$ cat config.mk
export PLATFORM = asap7
export DESIGN_NAME = ddr_req_queue
export DESIGN_NICKNAME = d
export VERILOG_FILES = /design/src/rtl/ddr_req_queue.sv
export SDC_FILE = /design/constraint.sdc
export NUM_CORES = 2
export LEC_CHECK = 0
export BUFFER_PORTS_ARGS = -buffer_cell BUFx2_ASAP7_75t_R
export CORE_MARGIN = 1
export CORE_UTILIZATION = 45
export CORNER = BC
export CTS_CLUSTER_SIZE = 16
export DETAILED_ROUTE_END_ITERATION = 10
export HOLD_SLACK_MARGIN = 2.0
export PLACE_DENSITY = 0.59
export SLEW_MARGIN = 30
export SYNTH_ARGS = -nofsm -noshare
export SYNTH_HDL_FRONTEND = slang
export SYNTH_SLANG_ARGS = --single-unit
$ cat constraint.sdc
# times in ps, capacitances in fF
create_clock -name clock_t -period 640 [get_ports clock_t]
set_clock_uncertainty 5 [all_clocks]
set_input_delay 64 -clock clock_t [delete_from_list [all_inputs] [get_ports clock_t]]
set_output_delay 64 -clock clock_t [all_outputs]
set_load 1 [all_outputs]
$ cat src/rtl/ddr_req_queue.sv
// ddr_req_queue: DEPTH-entry transaction FIFO feeding the DDR4 controller.
// Entries leave in push order as single-cycle act_cmd strobes, no more than
// one every two cycles, gated by dev_busy and act_idle. Also keeps occupancy,
// per-op issue counters and a sticky overflow flag.
module ddr_req_queue #(
  parameter int ADDR_W = 29,
  parameter int DATA_W = 64,
  parameter int RW_W   = 2,
  parameter int DEPTH  = 16,
  parameter int CNT_W  = 16
) (
  input  logic                    clock_t,
  input  logic                    reset_n,
  input  logic                    push_valid,
  output logic                    push_ready,
  input  logic [ADDR_W-1:0]       push_addr,
  input  logic [DATA_W-1:0]       push_data,
  input  logic [RW_W-1:0]         push_rw,
  input  logic                    flush,
  input  logic                    dev_busy,
  input  logic                    act_idle,
  output logic                    act_cmd,
  output logic [ADDR_W-1:0]       out_addr,
  output logic [DATA_W-1:0]       out_data,
  output logic [RW_W-1:0]         out_rw,
  output logic [$clog2(DEPTH):0]  count,
  output logic [CNT_W-1:0]        rd_issued,
  output logic [CNT_W-1:0]        wr_issued,
  output logic                    overflow_err
);

  localparam int PTR_W = $clog2(DEPTH);
  localparam logic [PTR_W:0]  DEPTH_C = (PTR_W+1)'(DEPTH);
  localparam logic [RW_W-1:0] OP_RD   = RW_W'(1);
  localparam logic [RW_W-1:0] OP_WR   = RW_W'(2);

  typedef enum logic {
    ST_IDLE = 1'b0,
    ST_GAP  = 1'b1
  } state_e;

  logic [ADDR_W-1:0] addr_mem_q [DEPTH];
  logic [DATA_W-1:0] data_mem_q [DEPTH];
  logic [RW_W-1:0]   rw_mem_q   [DEPTH];

  state_e            state_q, state_d;
  logic [PTR_W-1:0]  wr_ptr_q, wr_ptr_d;
  logic [PTR_W-1:0]  rd_ptr_q, rd_ptr_d;
  logic [PTR_W:0]    count_q, count_d;
  logic              act_cmd_q, act_cmd_d;
  logic [ADDR_W-1:0] out_addr_q, out_addr_d;
  logic [DATA_W-1:0] out_data_q, out_data_d;
  logic [RW_W-1:0]   out_rw_q, out_rw_d;
  logic [CNT_W-1:0]  rd_cnt_q, rd_cnt_d;
  logic [CNT_W-1:0]  wr_cnt_q, wr_cnt_d;
  logic              ovf_q, ovf_d;

  logic full_s;
  logic empty_s;
  logic push_fire_s;
  logic issue_s;

  // Handshake and issue qualifiers derived from registered occupancy only,
  // so a same-cycle pop never opens a slot for that cycle's push.
  always_comb begin
    full_s      = (count_q == DEPTH_C);
    empty_s     = (count_q == '0);
    push_fire_s = push_valid && !full_s && !flush;
    issue_s     = (state_q == ST_IDLE) && !empty_s && !dev_busy && act_idle && !flush;
  end

  // Entry storage; no reset needed because occupancy decides what is valid.
  always_ff @(posedge clock_t) begin
    if (push_fire_s) begin
      addr_mem_q[wr_ptr_q] <= push_addr;
      data_mem_q[wr_ptr_q] <= push_data;
      rw_mem_q[wr_ptr_q]   <= push_rw;
    end
  end

  // Next-state logic for pointers, occupancy, issue FSM, outputs and counters.
  always_comb begin
    state_d    = state_q;
    wr_ptr_d   = wr_ptr_q;
    rd_ptr_d   = rd_ptr_q;
    count_d    = count_q;
    act_cmd_d  = 1'b0;
    out_addr_d = out_addr_q;
    out_data_d = out_data_q;
    out_rw_d   = out_rw_q;
    rd_cnt_d   = rd_cnt_q;
    wr_cnt_d   = wr_cnt_q;
    ovf_d      = ovf_q | (push_valid & full_s);

    if (flush) begin
      state_d  = ST_IDLE;
      wr_ptr_d = '0;
      rd_ptr_d = '0;
      count_d  = '0;
    end else begin
      case (state_q)
        ST_IDLE: begin
          if (issue_s) begin
            state_d    = ST_GAP;
            act_cmd_d  = 1'b1;
            out_addr_d = addr_mem_q[rd_ptr_q];
            out_data_d = data_mem_q[rd_ptr_q];
            out_rw_d   = rw_mem_q[rd_ptr_q];
            rd_ptr_d   = rd_ptr_q + PTR_W'(1);
            case (rw_mem_q[rd_ptr_q])
              OP_RD:   rd_cnt_d = rd_cnt_q + CNT_W'(1);
              OP_WR:   wr_cnt_d = wr_cnt_q + CNT_W'(1);
              default: ;
            endcase
          end else begin
            state_d = ST_IDLE;
          end
        end
        ST_GAP:  state_d = ST_IDLE;
        default: state_d = ST_IDLE;
      endcase

      if (push_fire_s) begin
        wr_ptr_d = wr_ptr_q + PTR_W'(1);
      end else begin
        wr_ptr_d = wr_ptr_q;
      end

      case ({push_fire_s, issue_s})
        2'b10:   count_d = count_q + (PTR_W+1)'(1);
        2'b01:   count_d = count_q - (PTR_W+1)'(1);
        default: count_d = count_q;
      endcase
    end
  end

  // State and output registers; reset drops everything queued or in flight.
  always_ff @(posedge clock_t or negedge reset_n) begin
    if (!reset_n) begin
      state_q    <= ST_IDLE;
      wr_ptr_q   <= '0;
      rd_ptr_q   <= '0;
      count_q    <= '0;
      act_cmd_q  <= 1'b0;
      out_addr_q <= '0;
      out_data_q <= '0;
      out_rw_q   <= '0;
      rd_cnt_q   <= '0;
      wr_cnt_q   <= '0;
      ovf_q      <= 1'b0;
    end else begin
      state_q    <= state_d;
      wr_ptr_q   <= wr_ptr_d;
      rd_ptr_q   <= rd_ptr_d;
      count_q    <= count_d;
      act_cmd_q  <= act_cmd_d;
      out_addr_q <= out_addr_d;
      out_data_q <= out_data_d;
      out_rw_q   <= out_rw_d;
      rd_cnt_q   <= rd_cnt_d;
      wr_cnt_q   <= wr_cnt_d;
      ovf_q      <= ovf_d;
    end
  end

  assign push_ready   = !full_s;
  assign act_cmd      = act_cmd_q;
  assign out_addr     = out_addr_q;
  assign out_data     = out_data_q;
  assign out_rw       = out_rw_q;
  assign count        = count_q;
  assign rd_issued    = rd_cnt_q;
  assign wr_issued    = wr_cnt_q;
  assign overflow_err = ovf_q;

endmodule

==> impl_metrics.py <==
metrics = {
    "status": {
        "outcome": "complete, no violations",
    },
    "timing": {
        "drv_slew": 0,
        "setup_viol": 0,
        "min_period_ps": 466,
        "rsz0062_at_grt": "no",
        "fin_crit_sh_pct": 72.9,
        "fmax_ghz": 2.14,
        "tns_ps": 0,
        "relSlewSlack_pct": 8.85,
        "worstMarginPinSlew_ps": 292,
        "hold_viol": 0,
    },
    "critical_path": {
        "cpPeakStageDelay_ps": 80,
        "cpMaxStageDelayCell": "NAND2x2",
        "rrSetupSlack_ps": 174,
        "worstSetupStartpointType": "flip-flop",
        "cp.arrival_ps": 531,
        "crit_path_end_kind": "flip-flop",
        "crit_chain": "INVx2 > OR5x1 > AND3x1 > AND3x4 > NAND2x2 > BUFx3 > AO21x1",
        "cp.required_ps": 704,
        "r2r_cells": 7,
        "crit_fanout": 62,
        "worst-setup-path-type": "reg2reg",
    },
    "logic_synthesis": {
        "synth_area_um2": 1100,
        "synth.largest_area_cell": "DFFHQNx1",
        "synth-xor-area-share_pct": 0.442,
        "synth-seq-cells": 1662,
        "synth_comb_area_leader": "compound AO/OA/AOI/OAI gates",
        "synth-seq-area-share_pct": 45.2,
        "synth-compound-area-share_pct": 24.0,
        "ys_warn_count": 1,
        "synth_top_area_share_pct": 40.3,
        "ys_top_cells_by_area": "DFFHQNx1, AO21x1, NOR2x1",
        "synthCells": 8646,
        "synthAdderAreaFrac_pct": 0.0371,
        "synth_cell_types": 35,
        "synth-simple-area-share_pct": 22.8,
        "avgSynthCellArea_um2": 0.127,
    },
    "cells_and_area": {
        "multi_input_area_um2": 522,
        "area_delta_synth_final_pct": 6.04,
        "antennaDiodeCount": 0,
        "fin_nets": 8827,
        "drive_gt1_share_pct": 21.5,
        "layout_common_cells": "AO21x1, DFFHQNx1, NOR2x1, INVx1, BUFx2",
        "fillers": 12081,
        "seqCellArea_um2": 497,
        "final_common_cell": "AO21x1",
    },
    "worst_hold_path": {
        "min_delay_path_depth": 3,
        "min_path_type": "in2reg",
    },
    "power_and_ir_drop": {
        "p_leak_uw": 0.773,
        "total_power_uw": 11300,
        "powerDensity_nw_per_um2": 9710,
        "vdd_ir_drop_max_mv": 4.30,
    },
    "die": {
        "ios": 236,
        "core-area_um2": 2430,
        "row_count": 182,
        "die_w_um": 51.5,
        "die_area_um2": 2650,
        "die_h_um": 51.5,
        "floorplan.initialDensity_pct": 45.3,
    },
    "detailed_routing": {
        "ant_nets": 0,
        "routedWlPerCell_um": 2.76,
        "drc": 0,
        "viasPerCell": 8.03,
        "vias": 74068,
        "routed_wl_um": 25400,
        "first_pass_iters": 4,
        "drtIter0Drc": 1593,
    },
    "grt": {
        "grt_pass1_vias": 64570,
        "grt_usage_pct": 11.1,
        "grt_pass1_wl_um": 37700,
        "overflow": 0,
        "grt_max_degree": 127,
    },
    "clock_tree": {
        "cts_root_buffer": "BUFx16f",
        "cts_num_sinks": 1662,
        "clkTransAtPathRegs_ps": 12,
        "clockBufferDepth": 3,
        "cts.htree.levels": 3,
        "numCtsBuffers": 113,
        "cts_tree": "built",
        "clock_latency_ps": 84,
    },
    "place": {
        "io_buffers": 235,
        "routabilityCongestion": 0.545,
        "hpwl_um": 14000,
    },
    "flow_run": {
        "cap_violations": 0,
    },
}
logic make-up (layout without fill, tap and decap cells):
group | Yosys count | count (layout)
buf+inv | 1314 | 1290
flops | 1662 | 1662
simple gates | 2857 | 2857
fa+ha+maj | 2 | 2
other cells | 1 | 142
xor+xnor | 30 | 30
compound gates | 2780 | 2780
cell type report:
class,count,area share [%]
clock inverter,2,0.0250
sequential,1662,42.6
inverter,529,1.99
clock buffer,152,4.52
tap,456,1.14
tie,142,0.532
timing repair buffer,607,4.45
multi-input combinational,5669,44.8
critical path, delay by kind of cell, from the launching register on:
kind,cells,cell delay [ps]
buffers and inverters,2,72
DFF,1,53
and+or+nand+nor,4,228
AOI/OAI and AO/OA,1,26
per-layer routing:
| metal | routed length, um | share of wire, % | GRT usage (%) | vias to the layer above |
|---|---|---|---|---|
| M7 | 0 | 0 | 0 | - |
| M6 | 0 | 0 | 0 | 0 |
| M5 | 494 | 1.9 | 1.50 | 0 |
| M4 | 1840 | 7.2 | 1.77 | 365 |
| M3 | 11900 | 47 | 22.2 | 3500 |
| M2 | 11200 | 44 | 28.8 | 41719 |
| M1 | - | - | - | 28484 |
where the power goes:
group	total, uW	internal [uW]	switching (uW)
clock network	3900	2460	1440
logic	2270	1310	951
registers	5170	4820	347
total	11300	8590	2730
path summary, 6_finish.rpt:
kind                                       start                     endpoint
max in group asynchronous                reset_n     out_data[43]$_DFFE_PN0P_
max                         count[2]$_DFFE_PN0P_   data_mem_q[7][5]$_DFFE_PP_
min                                push_addr[23]  addr_mem_q[8][23]$_DFFE_PP_
min in group asynchronous                reset_n     out_data[13]$_DFFE_PN0P_
min reg2reg                out_rw[0]$_DFFE_PN0P_        out_rw[0]$_DFFE_PN0P_
max reg2reg                 count[2]$_DFFE_PN0P_   data_mem_q[7][5]$_DFFE_PP_
state kept, by name (all words and copies together) (netlist names):
| signal | cells |
|---|---|
| act_cmd | 1 |
| addr_mem_q | 464 |
| count | 5 |
| data_mem_q | 1024 |
| out_addr | 29 |
| out_data | 64 |
| out_rw | 2 |
| overflow_err | 1 |
| rd_issued | 16 |
| rd_ptr_q | 4 |
| rw_mem_q | 32 |
| wr_issued | 16 |
| wr_ptr_q | 4 |
synthesized netlist by cell type:
cell,n
OA33x2,1
OA22x2,4
XNOR2x1,4
FAx1,2
BUFx2,694
BUFx6f,9
BUFx4f,12
OR4x1,7
AND3x1,294
BUFx4,11
NOR2x1,1437
NAND2x1,392
AND5x1,4
OR2x2,11
OR5x1,5
AND4x1,4
DFFASRHQNx1,142
BUFx5,4
AO21x1,1910
AO221x1,2
INVx1,527
AOI21x1,4
BUFx3,55
OA21x2,282
TIEHIx1,1
INVx2,2
XNOR2x2,26
AND2x2,401
NOR3x1,5
OAI22x1,1
OR3x1,297
AO32x1,1
DFFHQNx1,1520
OAI21x1,194
OA211x2,381
through the flow:
step | std cells | hold slack, ps | utilization, % | setup slack [ps] | cell area, um2
4_1_cts | 9209 | 2.03 | 47.9 | 189 | 1160
6_report | 9219 | 20.1 | 48.1 | 174 | 1170
3_5_place_dp | 8829 | 33.7 | 45.1 | 192 | 1090
3_3_place_gp | 8826 | 33.9 | 45.0 | 195 | 1090
2_1_floorplan | 8787 | 30.8 | - | 319 | 1110
5_1_grt | 9219 | 10.2 | 48.1 | 156 | 1170
what timing repair did:
| action | in CTS | in global routing |
|---|---|---|
| hold buffers | 226 | 0 |
| endpoints found under the hold margin | 1535 | 0 |
| resized for setup | 0 | 0 |
| setup buffers | 0 | 0 |
Power figures use the tool's default switching activity.
